==> config.mk <==
export PLATFORM = asap7
export DESIGN_NAME = uart_rx_bridge
export DESIGN_NICKNAME = d
export VERILOG_FILES = /design/src/rtl/uart_rx_bridge.sv
export SDC_FILE = /design/constraint.sdc
export NUM_CORES = 1
export LEC_CHECK = 0
export BUFFER_PORTS_ARGS = -buffer_cell BUFx2_ASAP7_75t_R
export CAP_MARGIN = 20
export CORE_MARGIN = 1
export CORE_UTILIZATION = 30
export CORNER = WC
export CTS_CLUSTER_DIAMETER = 25
export DETAILED_ROUTE_END_ITERATION = 12
export SLEW_MARGIN = 20
export SYNTH_ARGS = -nofsm -noshare
export SYNTH_HDL_FRONTEND = slang
export SYNTH_SLANG_ARGS = --single-unit
==> constraint.sdc <==
# times in ps, capacitances in fF
create_clock -name clock -period 770 [get_ports clock]
set_input_delay 38.5 -clock clock [delete_from_list [all_inputs] [get_ports clock]]
set_output_delay 38.5 -clock clock [all_outputs]
set_load 2 [all_outputs]
==> src/rtl/uart_rx_bridge.sv <==
// 8N1 serial receiver that writes each received byte and a "byte available"
// flag into the data memory through dpram port 2, alongside the CPU.
module uart_rx_bridge #(
  parameter int          CLK_FREQ       = 50_000_000,
  parameter int          BAUD           = 115200,
  parameter logic [11:0] RX_STATUS_ADDR = 12'h802,
  parameter logic [11:0] RX_DATA_ADDR   = 12'h803
) (
  input  logic        clock,
  input  logic        rst,
  input  logic        rxd,
  input  logic [11:0] cpu_addr,
  input  logic        cpu_we,
  output logic [11:0] dp_addr,
  output logic [15:0] dp_din,
  output logic        dp_we,
  output logic        rx_busy,
  output logic        frame_err,
  output logic        overrun
);

  localparam int CLKS_PER_BIT = CLK_FREQ / BAUD;
  localparam int CNT_W        = $clog2(CLKS_PER_BIT);
  localparam logic [CNT_W-1:0] BIT_LAST  = CNT_W'(CLKS_PER_BIT - 1);
  localparam logic [CNT_W-1:0] HALF_LAST = CNT_W'(CLKS_PER_BIT / 2 - 1);

  typedef enum logic [1:0] {RX_IDLE, RX_START, RX_DATA, RX_STOP} rx_state_e;
  typedef enum logic [1:0] {W_INIT, W_IDLE, W_DATA, W_STAT} wr_state_e;

  logic             sync1_q, sync2_q, rxPrev_q;
  rx_state_e        rxState_q, rxState_d;
  logic [CNT_W-1:0] clkCnt_q, clkCnt_d;
  logic [2:0]       bitCnt_q, bitCnt_d;
  logic [7:0]       shift_q, shift_d;
  logic             frameErr_q, frameErr_d;
  logic             byteValid;

  wr_state_e        wrState_q, wrState_d;
  logic [11:0]      dpAddr_q, dpAddr_d;
  logic [15:0]      dpDin_q, dpDin_d;
  logic             dpWe_q, dpWe_d;
  logic             rxFull_q, rxFull_d;
  logic             overrun_q, overrun_d;
  logic             ack, accept;

  // rxd is asynchronous; idle-high reset keeps a spurious start edge from appearing out of reset
  always_ff @(posedge clock or posedge rst) begin
    if (rst) begin
      sync1_q  <= 1'b1;
      sync2_q  <= 1'b1;
      rxPrev_q <= 1'b1;
    end else begin
      sync1_q  <= rxd;
      sync2_q  <= sync1_q;
      rxPrev_q <= sync2_q;
    end
  end

  always_ff @(posedge clock or posedge rst) begin
    if (rst) begin
      rxState_q  <= RX_IDLE;
      clkCnt_q   <= '0;
      bitCnt_q   <= '0;
      shift_q    <= '0;
      frameErr_q <= 1'b0;
    end else begin
      rxState_q  <= rxState_d;
      clkCnt_q   <= clkCnt_d;
      bitCnt_q   <= bitCnt_d;
      shift_q    <= shift_d;
      frameErr_q <= frameErr_d;
    end
  end

  always_comb begin
    rxState_d  = rxState_q;
    clkCnt_d   = clkCnt_q + 1'b1;
    bitCnt_d   = bitCnt_q;
    shift_d    = shift_q;
    frameErr_d = 1'b0;
    byteValid  = 1'b0;
    case (rxState_q)
      RX_IDLE: begin
        clkCnt_d = '0;
        if (rxPrev_q && !sync2_q) begin
          rxState_d = RX_START;
          bitCnt_d  = '0;
        end
      end
      RX_START: begin
        // A line that is high again at mid-start-bit was only a glitch
        if (clkCnt_q == HALF_LAST) begin
          clkCnt_d  = '0;
          rxState_d = sync2_q ? RX_IDLE : RX_DATA;
        end
      end
      RX_DATA: begin
        if (clkCnt_q == BIT_LAST) begin
          clkCnt_d = '0;
          shift_d  = {sync2_q, shift_q[7:1]};
          bitCnt_d = bitCnt_q + 3'd1;
          if (bitCnt_q == 3'd7) rxState_d = RX_STOP;
        end
      end
      RX_STOP: begin
        if (clkCnt_q == BIT_LAST) begin
          clkCnt_d  = '0;
          rxState_d = RX_IDLE;
          if (sync2_q) byteValid  = 1'b1;
          else         frameErr_d = 1'b1;
        end
      end
      default: rxState_d = RX_IDLE;
    endcase
  end

  always_ff @(posedge clock or posedge rst) begin
    if (rst) begin
      wrState_q <= W_INIT;
      dpAddr_q  <= RX_STATUS_ADDR;
      dpDin_q   <= 16'h0000;
      dpWe_q    <= 1'b1;
      rxFull_q  <= 1'b0;
      overrun_q <= 1'b0;
    end else begin
      wrState_q <= wrState_d;
      dpAddr_q  <= dpAddr_d;
      dpDin_q   <= dpDin_d;
      dpWe_q    <= dpWe_d;
      rxFull_q  <= rxFull_d;
      overrun_q <= overrun_d;
    end
  end

  // An ack racing our own status write would be overwritten, so it is ignored then
  assign ack    = cpu_we && (cpu_addr == RX_STATUS_ADDR)
                  && (wrState_q != W_DATA) && (wrState_q != W_STAT);
  assign accept = byteValid && (!rxFull_q || ack);

  always_comb begin
    wrState_d = wrState_q;
    dpAddr_d  = dpAddr_q;
    dpDin_d   = dpDin_q;
    dpWe_d    = 1'b0;
    rxFull_d  = rxFull_q;
    overrun_d = overrun_q;
    if (ack) begin
      rxFull_d  = 1'b0;
      overrun_d = 1'b0;
    end
    if (accept)         rxFull_d  = 1'b1;
    else if (byteValid) overrun_d = 1'b1;
    case (wrState_q)
      W_INIT, W_IDLE: begin
        if (accept) begin
          wrState_d = W_DATA;
          dpAddr_d  = RX_DATA_ADDR;
          dpDin_d   = {8'h00, shift_q};
          dpWe_d    = 1'b1;
        end else begin
          wrState_d = W_IDLE;
          dpAddr_d  = RX_STATUS_ADDR;
        end
      end
      W_DATA: begin
        wrState_d = W_STAT;
        dpAddr_d  = RX_STATUS_ADDR;
        dpDin_d   = 16'h0001;
        dpWe_d    = 1'b1;
      end
      W_STAT: begin
        wrState_d = W_IDLE;
        dpAddr_d  = RX_STATUS_ADDR;
      end
      default: wrState_d = W_IDLE;
    endcase
  end

  assign dp_addr   = dpAddr_q;
  assign dp_din    = dpDin_q;
  assign dp_we     = dpWe_q;
  assign rx_busy   = (rxState_q != RX_IDLE);
  assign frame_err = frameErr_q;
  assign overrun   = overrun_q;

endmodule

==> asap7_excerpts/config.mk <==
# From asap7/config.mk (excerpt)
# The design's config.mk overrides what is set with ?=.
export DONT_USE_CELLS          = *x1p*_ASAP7* *xp*_ASAP7*
export DONT_USE_CELLS          += SDF* ICG*
export IO_PLACER_H             ?= M4
export IO_PLACER_V             ?= M5
export PLACE_DENSITY ?= 0.60
export MIN_ROUTING_LAYER       ?= M2
export MIN_CLK_ROUTING_LAYER   ?= M4
export MAX_ROUTING_LAYER       ?= M7
==> asap7_excerpts/tech.lef <==
# From asap7/lef/asap7_tech_1x_201209.lef (excerpt)
LAYER M1
  TYPE ROUTING ;
  DIRECTION VERTICAL ;
  PITCH 0.036 ;
  WIDTH 0.018 ;
END M1
LAYER M2
  TYPE ROUTING ;
  DIRECTION HORIZONTAL ;
  WIDTH 0.018 ;
  PITCH 0.045 0.036 ;
END M2
LAYER M3
  TYPE ROUTING ;
  DIRECTION VERTICAL ;
  PITCH 0.036 ;
  WIDTH 0.018 ;
END M3
LAYER M4
  TYPE ROUTING ;
  DIRECTION HORIZONTAL ;
  PITCH 0.048 ;
  WIDTH 0.024 ;
END M4
LAYER M5
  TYPE ROUTING ;
  DIRECTION VERTICAL ;
  PITCH 0.048 ;
  WIDTH 0.024 ;
END M5
LAYER M6
  TYPE ROUTING ;
  DIRECTION HORIZONTAL ;
  PITCH 0.064 ;
  WIDTH 0.032 ;
END M6
LAYER M7
  TYPE ROUTING ;
  DIRECTION VERTICAL ;
  PITCH 0.064 ;
  WIDTH 0.032 ;
  TYPE ROUTING ;
  DIRECTION VERTICAL ;
END M7
# From asap7/lef/asap7sc7p5t_28_R_1x_220121a.lef (excerpt)
SITE asap7sc7p5t
  CLASS CORE ;
  SIZE 0.054 BY 0.270 ;
END asap7sc7p5t
==> asap7_excerpts/setRC.tcl <==
# From asap7/setRC.tcl (excerpt)
# kohm/um and fF/um, for estimates until the routed wires are extracted.
set_layer_rc -layer M2 -resistance 4.62311E-02 -capacitance 1.84542E-01
set_layer_rc -layer M3 -resistance 3.63251E-02 -capacitance 1.53955E-01
set_layer_rc -layer M4 -resistance 2.03083E-02 -capacitance 1.89434E-01
set_layer_rc -layer M5 -resistance 1.93005E-02 -capacitance 1.71593E-01
set_layer_rc -layer M6 -resistance 1.18619E-02 -capacitance 1.76146E-01
set_layer_rc -layer M7 -resistance 1.25311E-02 -capacitance 1.47030E-01
set_wire_rc -signal -resistance 3.23151E-02 -capacitance 1.73323E-01
set_wire_rc -clock -resistance 5.13971E-02 -capacitance 1.44549E-01
==> asap7_excerpts/cells.lib <==
/* An excerpt, not the whole library; the values are those that the flow read. Cells: for some kinds
   of gate, the type with the most instances after synthesis (run 1). Some cells of the worst setup
   path after layout (run 1) are included. Delay tables are given for some arcs of that path, cut to
   the rows and columns near its slews and loads. Where several tables fit an arc's edges, the
   slowest sets its delay; tables that set no delay on this path are left out. The other tables are
   samples, cut to their first index points. Units and nominal conditions, the same in each file,
   are given once. Other cells, attributes and tables are omitted. */
/* asap7/lib/NLDM/asap7sc7p5t_AO_RVT_SS_nldm_211120.lib.gz */
library (asap7sc7p5t_AO_RVT_SS_nldm_211120) {
  delay_model : table_lookup;
  capacitive_load_unit (1,ff);
  leakage_power_unit : "1pW";
  time_unit : "1ps";
  voltage_unit : "1V";
  nom_temperature : 100;
  nom_voltage : 0.63;
  operating_conditions (PVT_0P63V_100C) {
    process : 1;
    temperature : 100;
    voltage : 0.63;
  }
  power_lut_template (power_template_7x7_x1) {
    variable_1 : input_transition_time;
    variable_2 : total_output_net_capacitance;
  }
  cell (AOI21x1_ASAP7_75t_R) {
    area : 0.11664;
    leakage_power () {
      value : 1808.77;
    }
    pin (Y) {
      direction : output;
      function : "(!A1 * !B) + (!A2 * !B)";
      max_capacitance : 23.04;
      internal_power () {
        related_pin : "B";
        when : "(!A1 * !A2)";
        rise_power (power_template_7x7_x1) {
          index_1 ("5, 10");
          index_2 ("0.36, 0.72, 1.44");
          values ( \
            "0.200652, 0.203109, 0.205499", \
            "0.197194, 0.198497, 0.201879" \
          );
        }
      }
    }
    pin (A1) {
      direction : input;
      capacitance : 1.02945;
    }
    pin (A2) {
      direction : input;
      capacitance : 0.885352;
    }
    pin (B) {
      direction : input;
      capacitance : 1.06635;
    }
  }
}
/* asap7/lib/NLDM/asap7sc7p5t_INVBUF_RVT_SS_nldm_220122.lib.gz */
library (asap7sc7p5t_INVBUF_RVT_SS_nldm_211120) {
  cell (BUFx2_ASAP7_75t_R) {
    area : 0.0729;
    leakage_power () {
      value : 1885.9;
    }
    pin (Y) {
      direction : output;
      function : "A";
      max_capacitance : 92.16;
    }
    pin (A) {
      direction : input;
      capacitance : 0.5065;
    }
  }
  cell (INVx1_ASAP7_75t_R) {
    area : 0.04374;
    leakage_power () {
      value : 707.158;
    }
    pin (Y) {
      direction : output;
      function : "!A";
      max_capacitance : 46.08;
    }
    pin (A) {
      direction : input;
      capacitance : 0.578766;
    }
  }
}
/* asap7/lib/NLDM/asap7sc7p5t_OA_RVT_SS_nldm_211120.lib.gz */
library (asap7sc7p5t_OA_RVT_SS_nldm_211120) {
  lu_table_template (delay_template_7x7_x1) {
    variable_1 : input_net_transition;
    variable_2 : total_output_net_capacitance;
  }
  cell (OAI21x1_ASAP7_75t_R) {
    area : 0.11664;
    pin (Y) {
      direction : output;
      function : "(!A1 * !A2) + (!B)";
      max_capacitance : 46.08;
      timing () {
        related_pin : "B";
        timing_sense : negative_unate;
        timing_type : combinational;
        when : "(!A1 * A2)";
        cell_rise (delay_template_7x7_x1) {
          index_1 ("10, 20, 40");
          index_2 ("0.72, 1.44");
          values ( \
            "10.0021, 12.4443", \
            "13.127, 16.0985", \
            "17.3281, 21.4782" \
          );
        }
      }
    }
    pin (A1) {
      direction : input;
      capacitance : 1.02824;
    }
    pin (A2) {
      direction : input;
      capacitance : 0.874367;
    }
    pin (B) {
      direction : input;
      capacitance : 1.16756;
    }
  }
}
/* asap7/lib/NLDM/asap7sc7p5t_SEQ_RVT_SS_nldm_220123.lib */
library (asap7sc7p5t_SEQ_RVT_SS_nldm_220123) {
  lu_table_template (delay_template_7x7) {
    variable_1 : input_net_transition;
    variable_2 : total_output_net_capacitance;
  }
  power_lut_template (passive_power_template_7x1) {
    variable_1 : input_transition_time;
  }
  cell (DFFASRHQNx1_ASAP7_75t_R) {
    area : 0.37908;
    leakage_power () {
      value : 4004.39;
    }
    pin (QN) {
      direction : output;
      function : "IQN";
      max_capacitance : 46.08;
      timing () {
        related_pin : "CLK";
        timing_sense : non_unate;
        timing_type : rising_edge;
        cell_fall (delay_template_7x7) {
          index_1 ("40, 80");
          index_2 ("2.88, 5.76");
          values ( \
            "116.347, 136.878", \
            "127.4, 147.952" \
          );
        }
      }
    }
    pin (CLK) {
      direction : input;
      capacitance : 0.433982;
      internal_power () {
        when : "(!D * !RESETN * !SETN * !QN)";
        rise_power (passive_power_template_7x1) {
          index_1 ("5, 10, 20");
          values ( \
            "0.212268, 0.210696, 0.208206" \
          );
        }
      }
    }
    pin (D) {
      direction : input;
      capacitance : 0.527811;
    }
    pin (RESETN) {
      direction : input;
      capacitance : 0.704025;
    }
    pin (SETN) {
      direction : input;
      capacitance : 1.02641;
    }
    ff (IQN,IQNN) {
      clear : "!SETN";
      clocked_on : "CLK";
      next_state : "!D";
      preset : "!RESETN";
    }
  }
}
/* asap7/lib/NLDM/asap7sc7p5t_SIMPLE_RVT_SS_nldm_211120.lib.gz */
library (asap7sc7p5t_SIMPLE_RVT_SS_nldm_211120) {
  lu_table_template (delay_template_7x7_x1) {
    variable_1 : input_net_transition;
    variable_2 : total_output_net_capacitance;
  }
  cell (OR2x2_ASAP7_75t_R) {
    area : 0.08748;
    pin (Y) {
      direction : output;
      function : "(A) + (B)";
      max_capacitance : 92.16;
      timing () {
        related_pin : "B";
        timing_sense : positive_unate;
        timing_type : combinational;
        cell_fall (delay_template_7x7_x1) {
          index_1 ("40, 80, 160");
          index_2 ("1.44, 2.88");
          values ( \
            "45.0362, 50.2291", \
            "54.9314, 60.3567", \
            "68.0099, 73.7412" \
          );
        }
      }
    }
    pin (A) {
      direction : input;
      capacitance : 0.473034;
    }
    pin (B) {
      direction : input;
      capacitance : 0.486821;
    }
  }
  cell (OR4x1_ASAP7_75t_R) {
    area : 0.10206;
    pin (Y) {
      direction : output;
      function : "(A) + (B) + (C) + (D)";
      max_capacitance : 46.08;
      timing () {
        related_pin : "D";
        timing_sense : positive_unate;
        timing_type : combinational;
        cell_fall (delay_template_7x7_x1) {
          index_1 ("80, 160");
          index_2 ("0.72, 1.44, 2.88");
          values ( \
            "68.3739, 74.7798, 84.9038", \
            "75.2236, 81.9544, 92.5313" \
          );
        }
      }
    }
    pin (A) {
      direction : input;
      capacitance : 0.553988;
    }
    pin (B) {
      direction : input;
      capacitance : 0.50988;
    }
    pin (C) {
      direction : input;
      capacitance : 0.505853;
    }
    pin (D) {
      direction : input;
      capacitance : 0.524946;
    }
  }
  cell (OR4x2_ASAP7_75t_R) {
    area : 0.11664;
    pin (Y) {
      direction : output;
      function : "(A) + (B) + (C) + (D)";
      max_capacitance : 92.16;
      timing () {
        related_pin : "C";
        timing_sense : positive_unate;
        timing_type : combinational;
        cell_fall (delay_template_7x7_x1) {
          index_1 ("20, 40");
          index_2 ("5.76, 11.52, 23.04");
          values ( \
            "91.2368, 109.485, 140.666", \
            "94.6419, 112.905, 144.061" \
          );
        }
      }
    }
    pin (A) {
      direction : input;
      capacitance : 0.552405;
    }
    pin (B) {
      direction : input;
      capacitance : 0.507768;
    }
    pin (C) {
      direction : input;
      capacitance : 0.505396;
    }
    pin (D) {
      direction : input;
      capacitance : 0.523285;
    }
  }
  cell (OR5x1_ASAP7_75t_R) {
    area : 0.11664;
    pin (Y) {
      direction : output;
      function : "(A) + (B) + (C) + (D) + (E)";
      max_capacitance : 46.08;
      timing () {
        related_pin : "E";
        timing_sense : positive_unate;
        timing_type : combinational;
        cell_fall (delay_template_7x7_x1) {
          index_1 ("20, 40, 80");
          index_2 ("0.72, 1.44, 2.88, 5.76");
          values ( \
            "73.7134, 80.7947, 91.9709, 110.042", \
            "76.7967, 83.8743, 95.0801, 113.129", \
            "81.9727, 89.0235, 100.183, 118.266" \
          );
        }
      }
    }
    pin (A) {
      direction : input;
      capacitance : 0.483058;
    }
    pin (B) {
      direction : input;
      capacitance : 0.434739;
    }
    pin (C) {
      direction : input;
      capacitance : 0.433194;
    }
    pin (D) {
      direction : input;
      capacitance : 0.434474;
    }
    pin (E) {
      direction : input;
      capacitance : 0.47167;
    }
  }
}
After elaboration in Yosys (flattened, before gate mapping)
Index checks and enable logic that the tools add are counted.

storage, ports and cells
  bits in registers = 59
  input bits = 16
  output and inout port bits = 32
  logic and storage cells = 87

operators by class
  $add $sub $neg = 2
  eq/ne operators = 18
  muxes and demuxes = 32
  reduce and logical (&&, ||, !) cells = 21

operators with widths
  operator                count
  $pmux W16 S2            1
  $pmux W9 S3             1
  $pmux W12 S2            1
  $mux W9                 2
  $mux W16                1
  $ne A2 B2 Y1 const B    8
  $mux W2                 7
  $mux W1                 13
  $eq A12 B12 Y1 const B  1
  $add A9 B1 Y9 const B   1
  $eq A9 B8 Y1 const B    1
  $eq A9 B9 Y1 const B    1
  $eq A2 B2 Y1 const B    4
  $pmux W2 S4             1
  $reduce_bool A2 Y1      4
  $mux W3                 2
  $pmux W2 S3             1
  $pmux W3 S2             1
  $reduce_or A2 Y1        3
  $logic_and A1 B1 Y1     5
  $reduce_and A5 Y1       1
  $eq A2 B1 Y1 const B    2
  $logic_not A2 Y1        2
  $reduce_and A2 Y1       2
  6 further kinds         7

Logic depth before layout (Yosys ltp)
Gate-level depths: netlist (run 1).

  word-level depth = 8
  depth in mapped cells = 6
  gate-level depth less buffers = 5

Worst setup path after synthesis (run 1)
No wires, ideal clock.

  path kind = reg2reg
  from = reg clkCnt_q[4]
  to = reg dpDin_q[0] (netlist: dp_din[0])
  arrival = 405.6 ps
  path slack = 327.0 ps
  stages on the path, launching flop included = 6
  buffers on the path = 0
  period minus slack after synthesis = 443.0 ps
  cell sequence = DFFASRHQNx1 -> OR2x2 -> OR5x1 -> OR4x2 -> OA211x2 -> AOI21x1

between the ends
  cells in the longest elaborated chain, start to end = 6

ends and longest elaborated chain
  what                         RTL line  text
  start, declared              32        logic [CNT_W-1:0] clkCnt_q, clkCnt_d;
  start signal, assigned       68        clkCnt_q <= clkCnt_d;
  $eq A9 B9 Y1                 106       if (clkCnt_q == BIT_LAST) begin
  $mux W1                      106
  $mux W1                      82        case (rxState_q)
  $logic_and A1 B1 Y1          138       assign accept = byteValid && (!rxFull_q || ack);
  $ne A2 B2 Y1 (no line)       -
  $reduce_and A2 Y1 (no line)  -
  end signal, assigned         128       dpDin_q <= dpDin_d;
  end, declared                40        logic [15:0] dpDin_q, dpDin_d;

No other way between the ends.
A chain may end at the register's enable or synchronous reset.

Final worst setup path (run 1)
  from = reg clkCnt_q[4]
  to = reg bitCnt_q[2]

between the ends
  cells in the longest elaborated chain, start to end = 3

ends and longest elaborated chain
  what                         RTL line  text
  $eq A9 B9 Y1                 98        if (clkCnt_q == BIT_LAST) begin
  $ne A2 B2 Y1 (no line)       -
  $reduce_and A3 Y1 (no line)  -
  end signal, assigned         69        bitCnt_q <= bitCnt_d;
  end, declared                33        logic [2:0] bitCnt_q, bitCnt_d;

No other way between the ends.

Cells and area after synthesis (run 1), for the excerpt's cell types
instances and area
  cell                           count  area (µm²)
  DFFASRHQNx1                    40     15.163
  INVx1                          33     1.443
  BUFx2                          20     1.458
  AOI21x1                        17     1.983
  OR4x2                          4      0.467
  OR4x1                          4      0.408
  OR2x2                          3      0.262
  OAI21x1                        1      0.117
  OR5x1                          1      0.117
  types not in the excerpt (24)  78     8.077
  total                          201    29.495

Cell delays on the worst setup path of the routed design (run 1)
With extracted wires. A load is pins plus wire; the timer also models wire resistance, so a delay can differ from the table's value at that load.

launch
  path kind = reg2reg
  launch clock arrival = 78.2 ps

arcs
  cell         pins       edge in and out  wire delay to the input (ps)  input transition (ps)  output load (fF)  cell delay (ps)
  DFFASRHQNx1  CLK to QN  rise to fall     0.0                           53.2                   4.21              129.4
  OR2x2        B to Y     fall to fall     0.2                           75.3                   1.93              55.6
  OR5x1        E to Y     fall to fall     0.1                           22.0                   1.51              81.6
  OR4x2        C to Y     fall to fall     0.1                           35.4                   11.67             111.7
  OR4x1        D to Y     fall to fall     1.6                           82.9                   1.24              73.2
  OAI21x1      B to Y     fall to rise     0.1                           28.8                   0.67              14.7

end of the path
  arrival = 546.6 ps
  data required time = 818.7 ps
  path slack = 272.1 ps

==> run_results.csv, run 1 <==
group,metric,value,unit
routing,routed-wl-m3,240,um
worst_setup_path,startpoint,"clkCnt_q[4]",
worst_setup_path,r2r_startpoint,"clkCnt_q[4]",
routing,drc,0,
placement,detailedPlacementHpwl,377.6,um
global_route,use_m3,8.988,%
worst_setup_path,critical_path_peak_fanout,13,
sta,timing.final.crit_period,497.9,ps
routing,routed_wirelength,497,um
logic_synthesis,synthesis.area,29.50,um2
worst_setup_path,worst_ep_required_time,819,ps
global_route,grt_util_all_layers,4.406,%
clocking,clock_latency,81,ps
power,seqPwrFrac,45.3,%
logic_synthesis,number_of_warning_messages_in_the_yosys_log,1,
sta,slew_headroom,45.28,%
sta,final.period_utilization,64.67,%
logic_synthesis,synth-seq-cells,40,
die,core_area,96.05,um2
clocking,ctsResizeCount,0,
clocking,cts-buffers-inserted,5,
logic_synthesis,synth_seq_area_share,51.41,%
power,combPwrFrac,11.5,%
power,netSwitchingFraction,32.45,%
routing,m4_wl,45,um
clocking,clkSlewWorstSetupHoldPaths,58,ps
die,placement_rows,36,
worst_setup_path,worst_setup_slack_for_register_to_register_paths,272,ps
sta,timing.final.max_slew_violations,0,
worst_setup_path,setup.worst_path.start_class,"flip-flop",
power,power.total,0.06434,mW
global_route,grt_start_max_net_pins,26,
cells_and_area,layout_common_cells,"42 x TIEHIx1, 40 x DFFASRHQNx1, 38 x BUFx2, 32 x INVx1",
sta,clock_skew,8.633,ps
die,initial_cell_density_of_the_core,30.71,%
worst_setup_path,worst_setup_path_type,"reg2reg",
cells_and_area,final_cell_area,35.34,um2
routing,wirelength_m2,183,um
die,dieHeight,11.92,um
logic_synthesis,synthesis.instances,201,
logic_synthesis,ys_async_sr_fraction,100.0,%
status,outcome,"finished, final reports clean",
logic_synthesis,synth_top_flop_cell,"DFFASRHQNx1",
sta,setup_tns,0,ps
routing,post_drt_wl_per_cell,1.428,um
die,die_footprint,142.0,um2
clocking,hold_buffers,4,
min_path,worst_hold_path_type,"in2async",
power,p_clk_share,43.3,%
worst_setup_path,worst-r2r-cell-count,5,
cells_and_area,design.final.nets,291,
routing,via_count,1898,
sta,setup_viol_count_final,0,
die,die_width,11.92,um
global_route,grt-ovfl-total,0,
placement,io_buffer_count,28,
power,leakage,354.3,nW
clocking,tritoncts,"done",
logic_synthesis,netlist-cell-type-count,33,
die,io_pins,48,
routing,dr.first_iter.drc_count,62,
placement,pre_cts_ws,283.0,ps
cells_and_area,layout-area-overhead-vs-synth,19.82,%
power,pwr_dens,1820,nW/um2
worst_setup_path,regToRegEndpoint,"bitCnt_q[2]",
sta,rsz0062_at_grt,"no",
cells_and_area,post_route_cells_drive_above_1_share,28.62,%
routing,final_antenna_net_count,0,
clocking,clock_sink_count,40,
sta,max_freq,2008,MHz
cells_and_area,final_core_utilization,36.79,%
routing,detail_route.vias_per_cell,5.454,
clocking,cts_max_path_buffers,2,
global_route,grt_pass1_wl,801,um
logic_synthesis,average_cell_area_after_synthesis,0.1467,um2
sta,worst_slew_pin_slew,175.1,ps
clocking,cts_post_setup_buffers_inserted,0,
global_route,global_route.usage.m4,1.533,%
flow_run,cap_violations,0,
global_route,global_route.peak_usage_layer,"M3",
power,cellInternalPower,0.04310,mW
cells_and_area,antenna-diode-count,0,
clocking,htreeDepth,2,
global_route,grt_pass1_vias,1742,
sta,finalHoldViolCount,0,
placement,finalWeightedCongestion,0.5328,
sta,layout_setup_ws,272.1,ps
power,worst_ir_drop_on_vdd,0.0007090,V
clocking,clock-root-buffer,"BUFx2",
worst_setup_path,end_kind,"flip-flop",
worst_setup_path,timing.critical_path.arrival,547,ps
placement,placed_cell_area,34.26,um2
global_route,global_route.usage.m2,8.972,%
routing,detail_route.first_pass.iterations,3,
power,p_sw,0.02088,mW
cells_and_area,layout.cells.most_common,"TIEHIx1",
==> layout make-up <==
class                      instances  area, um2
fill                             495      60.71
sequential                        40      15.16
multi-input combinational        102      10.79
tie                               59      2.581
timing repair buffer              33      2.406
tap                               72      2.100
inverter                          34      1.516
clock buffer                       7     0.7144
clock inverter                     1    0.07290
==> worst max-delay path, cell delays in order, from the launching register on <==
cell and delay [ps]:
DFFASRHQNx1 129, OR2x2 56, OR5x1 82, OR4x2 112
OR4x1 73, OAI21x1 15
==> sequential cells by signal, summed over array words and instances, names as in the netlist <==
name,flops
rxState_q,2
rxPrev_q,1
dp_we,1
rxFull_q,1
dp_addr,1
wrState_q,2
shift_q,8
bitCnt_q,3
sync1_q,1
sync2_q,1
dp_din,8
overrun,1
clkCnt_q,9
frame_err,1
==> synthesized netlist by cell type, types with 2 or more instances <==
master	n	area, um2
AND3x1	13	1.137
OR2x4	2	0.2333
BUFx2	20	1.458
INVx1	33	1.443
AOI21x1	17	1.983
OR3x1	8	0.6998
AND4x1	2	0.2041
AND2x2	12	1.050
BUFx6f	2	0.2916
DFFASRHQNx1	40	15.16
OA21x2	3	0.3062
OA22x2	7	1.021
AND5x1	2	0.2333
NAND2x1	8	0.6998
OR4x1	4	0.4082
NOR2x1	2	0.1750
OR2x2	3	0.2624
AO21x1	5	0.4374
OR4x2	4	0.4666
==> power by group through the flow <==
stage | Clock (mW) | Sequential [mW] | Combinational [mW]
after global placement | 0 | 0.0301 | 0.00703
final | 0.0278 | 0.0291 | 0.00739
after floorplan | 0 | 0.0300 | 0.00664
after global routing | 0.0298 | 0.0292 | 0.00796
after detailed placement | 0 | 0.0301 | 0.00705
after CTS | 0.0283 | 0.0291 | 0.00733
==> logic make-up (layout without fill, tap and decap cells) <==
group / count (synthesis) / count (layout) / share of synthesized area [%]
compound gates: 38 / 38 / 15.72
simple gates: 62 / 62 / 19.77
buf+inv: 57 / 75 / 11.72
flops: 40 / 40 / 51.41
other cells: 2 / 59 / 0.2966
xor+xnor: 2 / 2 / 1.087
==> per-stage QoR <==
stage | cells | hold WS, ps
after floorplan | 258 | 19.64
after global routing | 348 | 17.49
after global placement | 336 | 45.43
final | 348 | 14.94
after detailed placement | 336 | 45.59
after CTS | 348 | 16.11
==> how the worst max path moves through the flow <==
stage                             end  slack, ps  cells past startpoint
after detailed placement  bitCnt_q[2]        283                      5
final                     bitCnt_q[2]        272                      5
after CTS                 bitCnt_q[2]        272                      5
after global routing      bitCnt_q[2]        265                      5
after global placement    bitCnt_q[2]        290                      5
after floorplan             dp_din[0]        327                      5
==> layer usage <==
layer / vias up / share of wire, %
M1: 733 / -
M2: 1047 / 37
M3: 90 / 48
M4: 28 / 9.1
M5: 0 / 5.4
M6: 0 / 0
M7: - / 0
Power figures use the tool's default switching activity.
==> inputs of run 2 (changes only) <==
--- a/config.mk
+++ b/config.mk
@@ -5,6 +5,7 @@
 export SDC_FILE = /design/constraint.sdc
 export NUM_CORES = 1
 export LEC_CHECK = 0
+export ABC_AREA = 1
 export BUFFER_PORTS_ARGS = -buffer_cell BUFx2_ASAP7_75t_R
 export CAP_MARGIN = 20
 export CORE_MARGIN = 1
==> constraint.sdc (replaced) <==
# times in ps, capacitances in fF
create_clock -name clock -period 400 [get_ports clock]
set_input_delay 20 -clock clock [delete_from_list [all_inputs] [get_ports clock]]
set_output_delay 20 -clock clock [all_outputs]
set_load 2 [all_outputs]
==> run 2 against run 1 <==
Critical path type unchanged. Critical path depth increased by 2. Non-clock buffer count increased by 12. First-iteration DRC count decreased by 53%. Largest power group is now combinational cells. Wire length decreased by 1.0%.
==> run_results.csv, run 2 <==
group,metric,value,unit
die,io_pins,48,
power,cellInternalPower,0.1129,mW
worst_setup_path,timing.critical_path.arrival,435,ps
sta,clock_skew,9.552,ps
routing,final_antenna_net_count,0,
sta,rsz0062_at_grt,"yes",
cells_and_area,layout.cells.most_common,"BUFx2",
cells_and_area,largest_reg_flops,9,
power,seqPwrFrac,35.4,%
cells_and_area,antenna-diode-count,0,
worst_setup_path,critPathTopFamily,"flip-flops",
power,worst_ir_drop_on_vdd,0.001738,V
clocking,ctsResizeCount,0,
worst_setup_path,crit_path_top_delay_cell,"DFFASRHQNx1",
min_path,worst_hold_path_type,"in2reg",
sta,timing.final.crit_period,386.7,ps
clocking,clkSlewWorstSetupHoldPaths,61,ps
die,die_width,12.60,um
worst_setup_path,worst_ep_required_time,449,ps
global_route,grt-ovfl-total,0,
logic_synthesis,synth_top_flop_cell,"DFFASRHQNx1",
power,power.total,0.1996,mW
power,leakage,393.7,nW
cells_and_area,fin_cells,410,
logic_synthesis,ys_async_sr_fraction,100.0,%
global_route,grt_pass1_vias,1925,
status,outcome,"finished, final reports clean",
power,p_sw,0.08632,mW
placement,post_placement_cell_count,394,
worst_setup_path,critical_path_peak_fanout,10,
placement,io_buffer_count,28,
logic_synthesis,synthesis.area,33.69,um2
cells_and_area,post_route_cells_drive_above_1_share,25.75,%
clocking,cts-buffers-inserted,5,
die,core_area,108.0,um2
logic_synthesis,synth_top_cell_by_area,"DFFASRHQNx1",
cells_and_area,area.sequential,15.16,um2
die,die_footprint,158.7,um2
worst_setup_path,end_kind,"flip-flop",
cells_and_area,design.final.nets,349,
cells_and_area,multi_input_combinational_cell_area,14.01,um2
logic_synthesis,synth_seq_area_share,45.00,%
clocking,clock_latency,80,ps
sta,worst_hold_margin,6.594,ps
worst_setup_path,setup.worst_path.start_class,"flip-flop",
flow_run,cap_violations,0,
clocking,tritoncts,"done",
routing,routed_wirelength,492,um
global_route,grt_start_max_net_pins,23,
placement,finalWeightedCongestion,0.4904,
power,combPwrFrac,39.5,%
cells_and_area,fillers,560,
worst_setup_path,critical_path.max_stage_delay,121,ps
routing,drc,0,
clocking,clock-root-buffer,"BUFx2",
worst_setup_path,critical_path.n_buffers_inverters,1,
logic_synthesis,average_cell_area_after_synthesis,0.1364,um2
logic_synthesis,share_of_the_synthesized_area_in_the_top_cell_type,45.00,%
power,netSwitchingFraction,43.25,%
logic_synthesis,netlist-cell-type-count,30,
die,placement_rows,38,
clocking,clock_sink_count,40,
global_route,grt_pass1_wl,829,um
logic_synthesis,synth.cells.most_frequent,"45 x INVx1, 40 x DFFASRHQNx1, 28 x NOR2x1, 24 x NAND2x1, 19 x BUFx2",
die,dieHeight,12.60,um
cells_and_area,layout-area-overhead-vs-synth,20.30,%
die,initial_cell_density_of_the_core,31.19,%
global_route,grt_util_all_layers,3.863,%
worst_setup_path,cp_common_cell,"OAI21x1",
sta,slew_headroom,51.04,%
clocking,htreeDepth,2,
power,pwr_dens,4924,nW/um2
routing,via_count,2068,
logic_synthesis,synthesis.instances,247,
routing,dr.first_iter.drc_count,29,
logic_synthesis,synth_top_cells_by_area,"DFFASRHQNx1 45%, NOR2x1 7.3%, NAND2x1 6.2%",
placement,detailedPlacementHpwl,400.5,um
clocking,cts_max_path_buffers,2,
logic_synthesis,synth-seq-cells,40,
sta,final.period_utilization,96.67,%
cells_and_area,max_flop_register,"clkCnt_q",
routing,detail_route.vias_per_cell,5.044,
sta,finalHoldViolCount,0,
sta,worst_slew_pin_slew,156.7,ps
sta,max_freq,2586,MHz
cells_and_area,layout_common_cells,"46 x BUFx2, 44 x INVx1, 42 x TIEHIx1, 40 x DFFASRHQNx1, 28 x NOR2x1",
power,p_clk_share,25.2,%
worst_setup_path,cell_chain_critical_path,"INVx4 > NOR2x2 > NAND3x2 > OAI21x1 > NAND2x2 > OAI21x1 > AOI21x1",
routing,post_drt_wl_per_cell,1.200,um
sta,setup_viol_count_final,0,
worst_setup_path,worst_setup_path_type,"reg2reg",
logic_synthesis,synthMostInstantiatedCell,"INVx1",
routing,detail_route.first_pass.iterations,3,
logic_synthesis,number_of_warning_messages_in_the_yosys_log,1,
sta,timing.final.max_slew_violations,0,
==> run 2: repair_timing <==
item	CTS	global route
endpoints found under the hold margin	22	0
setup buffers	0	2
hold buffers	5	0
endpoints found under the setup margin	0	12
==> run 2: power by group through the flow <==
stage               Combinational (mW)  Clock, mW  Sequential (mW)
global route                    0.0832     0.0548           0.0711
detailed placement              0.0768          0           0.0730
finish                          0.0787     0.0502           0.0706
floorplan                       0.0690          0           0.0729
global placement                0.0769          0           0.0727
CTS                             0.0778     0.0517           0.0710
==> run 2: worst paths after layout <==
kind                                to         start  depth (start not counted)  slack [ps]
max                        clkCnt_q[7]   clkCnt_q[6]                          7          13
min                           rxFull_q  cpu_addr[10]                          5           7
max reg2reg                clkCnt_q[7]   clkCnt_q[6]                          7          13
min reg2reg                    sync2_q       sync1_q                          1          66
max in group asynchronous  clkCnt_q[7]           rst                          5         242
min in group asynchronous   dp_addr[0]           rst                          4          18
==> run 2: stage by stage <==
stage	util (%)	TNS (ps)	area (um2)	setup slack, ps
after global routing	37.52	-5.380	40.53	-5.380
after detailed placement	36.21	0	39.12	15.56
final	37.52	0	40.53	13.30
after CTS	37.21	0	40.20	2.712
after floorplan	-	0	36.19	33.85
after global placement	36.21	0	39.12	18.48
==> run 2: kinds of logic after synthesis <==
family,Yosys count,synth area share [%]
AOI/OAI and AO/OA,34,10.95
xor gates and xnor gates,2,0.9520
buffers and inverters,76,13.50
DFF,40,45.00
other,2,0.2596
and+or+nand+nor,93,29.34
==> run 2: layer usage <==
metal  GRT usage (%)  share of wire (%)  wire length, um
M5             1.628                5.5               27
M6                 0                  0                0
M2             8.108                 38              185
M4             1.479                6.7               33
M7                 0                  0                0
M3             7.724                 50              244
==> run 2: area by class of cell <==
cell class                      count  area share (%)
Clock inverter                      2          0.4317
Tie cell                           59           6.367
Clock buffer                        6           1.331
Timing Repair Buffer               45           8.381
Tap cell                           76           5.468
Sequential cell                    40           37.41
Multi-Input combinational cell    130           34.57
Inverter                           52           6.043
==> run 2: worst register-to-register path, stage by stage (launching register included) <==
cell	delay, ps
DFFASRHQNx1	121
INVx4	23
NOR2x2	21
NAND3x2	39
OAI21x1	40
NAND2x2	56
OAI21x1	33
AOI21x1	23
==> inputs of run 3 (changes only) <==
--- a/config.mk
+++ b/config.mk
@@ -13,6 +13,7 @@
 export CORNER = WC
 export CTS_CLUSTER_DIAMETER = 25
 export DETAILED_ROUTE_END_ITERATION = 12
+export REMOVE_ABC_BUFFERS = 1
 export SLEW_MARGIN = 20
 export SYNTH_ARGS = -nofsm -noshare
 export SYNTH_HDL_FRONTEND = slang
==> run 3 against run 2 <==
Final area about the same. Utilization about the same. Clock power about the same. Clock skew up 0.32 ps. Hold slack better by 3.8 ps. Sequential share of layout area about the same. Total power about the same. Wire length up 3.0%. Critical path type unchanged. Critical endpoint unchanged. Global-route usage up 0.17 points.
==> run_results.csv, run 3 (same netlist as run 2, synthesis figures left out) <==
group,metric,value,unit
cells_and_area,post_route_cells_drive_above_1_share,26.05,%
die,die_width,12.60,um
die,core_area,108.0,um2
clocking,clkSlewWorstSetupHoldPaths,58,ps
global_route,global_route.usage.m4,1.726,%
clocking,cts_max_path_buffers,2,
placement,detailedPlacementHpwl,393.8,um
sta,max_freq,2547,MHz
power,power.total,0.1997,mW
sta,setup_viol_count_final,0,
clocking,tritoncts,"done",
clocking,clock-root-buffer,"BUFx2",
routing,routed_wirelength,507,um
sta,finalHoldViolCount,0,
worst_setup_path,end_kind,"flip-flop",
die,io_pins,48,
clocking,clock_sink_count,40,
global_route,use_m3,7.800,%
placement,placed_cell_area,39.22,um2
cells_and_area,layout_common_cells,"47 x BUFx2, 44 x INVx1, 42 x TIEHIx1, 40 x DFFASRHQNx1, 28 x NOR2x1",
power,worst_ir_drop_on_vdd,0.001734,V
cells_and_area,max_flop_register,"clkCnt_q",
die,placement_rows,38,
cells_and_area,layout.cells.most_common,"BUFx2",
global_route,grt_start_max_net_pins,24,
power,leakage,390.4,nW
routing,post_drt_wl_per_cell,1.237,um
cells_and_area,layout-area-overhead-vs-synth,20.34,%
cells_and_area,largest_reg_flops,9,
sta,timing.final.crit_period,392.6,ps
power,pwr_dens,4925,nW/um2
die,die_footprint,158.7,um2
status,outcome,"finished, final reports clean",
global_route,grt_pass1_wl,860,um
min_path,worst_hold_path_type,"in2reg",
clocking,clock_latency,81,ps
worst_setup_path,critical_path_peak_fanout,10,
worst_setup_path,setup.worst_path.start_class,"flip-flop",
cells_and_area,antenna-diode-count,0,
routing,drc,0,
global_route,grt-ovfl-total,0,
die,initial_cell_density_of_the_core,31.19,%
flow_run,cap_violations,0,
routing,final_antenna_net_count,0,
sta,rsz0062_at_grt,"yes",
sta,worst_hold_margin,10.40,ps
clocking,cts-buffers-inserted,5,
routing,detail_route.first_pass.iterations,3,
die,dieHeight,12.60,um
sta,slew_headroom,50.46,%
sta,final.period_utilization,98.16,%
cells_and_area,final_cell_area,40.55,um2
routing,detail_route.vias_per_cell,5.098,
placement,io_buffer_count,28,
sta,timing.final.max_slew_violations,0,
placement,finalWeightedCongestion,0.5020,
worst_setup_path,worst_setup_path_type,"reg2reg",
global_route,global_route.peak_usage_layer,"M2",
cells_and_area,design.final.nets,349,
worst_setup_path,timing.critical_path.arrival,442,ps
routing,via_count,2090,
global_route,global_route.usage.m2,8.777,%
global_route,grt_util_all_layers,4.028,%
sta,worst_slew_pin_slew,158.5,ps
routing,dr.first_iter.drc_count,58,
clocking,htreeDepth,2,
sta,clock_skew,9.874,ps
global_route,grt_pass1_vias,2060,
worst_setup_path,worst_ep_required_time,449,ps
[run 3: report_power, final]
group | leakage [nW] | internal [mW] | switching [mW]
clock network | 10.8 | 0.0189 | 0.0312
registers | 78.2 | 0.0652 | 0.00597
logic | 301 | 0.0286 | 0.0494
[run 3: layout make-up]
type,instances,area (um2)
flip-flops and latches,40,15.16
clock buffers,6,0.5395
repair buffers,45,3.353
tie cells,59,2.581
multi-input cells,130,14.07
well taps,76,2.216
fillers,575,67.49
inverters,52,2.449
clock inverters,2,0.1750
[run 3: path summary, 6_finish.rpt]
| path | to | startpoint | cells past startpoint | slack [ps] |
|---|---|---|---|---|
| max | clkCnt_q[7] | clkCnt_q[6] | 7 | 7 |
| min | sync1_q | rxd | 4 | 10 |
| min reg2reg | sync2_q | sync1_q | 1 | 66 |
| min in group asynchronous | dp_din[5] | rst | 4 | 16 |
| max in group asynchronous | rxState_q[0] | rst | 5 | 245 |
| max reg2reg | clkCnt_q[7] | clkCnt_q[6] | 7 | 7 |
[run 3: metal layers]
| metal | vias up | routed length [um] |
|---|---|---|
| M6 | 0 | 0 |
| M4 | 31 | 41 |
| M1 | 836 | - |
| M5 | 0 | 25 |
| M3 | 95 | 241 |
| M7 | - | 0 |
| M2 | 1128 | 199 |
[run 3: critical path, cell delays in order, from the launching register on]
cell	delay, ps
DFFASRHQNx1	128
INVx4	24
NOR2x2	21
NAND3x2	39
OAI21x1	39
NAND2x2	55
OAI21x1	31
AOI21x1	22
[run 3: repair_timing]
action / CTS / global route
hold buffers: 5 / 0
setup endpoints to repair: 0 / 8
gates resized for setup: 0 / 1
endpoints found under the hold margin: 23 / 0
setup buffers: 0 / 1
[run 3: through the flow]
stage               util [%]  cells  worst slack [ps]  TNS [ps]
floorplan                  -    280            -80.80    -694.2
CTS                    37.30    408             3.448         0
global route           37.53    410            -3.418    -3.418
global placement       36.30    395             19.36         0
detailed placement     36.30    395             14.53         0
finish                 37.53    410             7.380         0
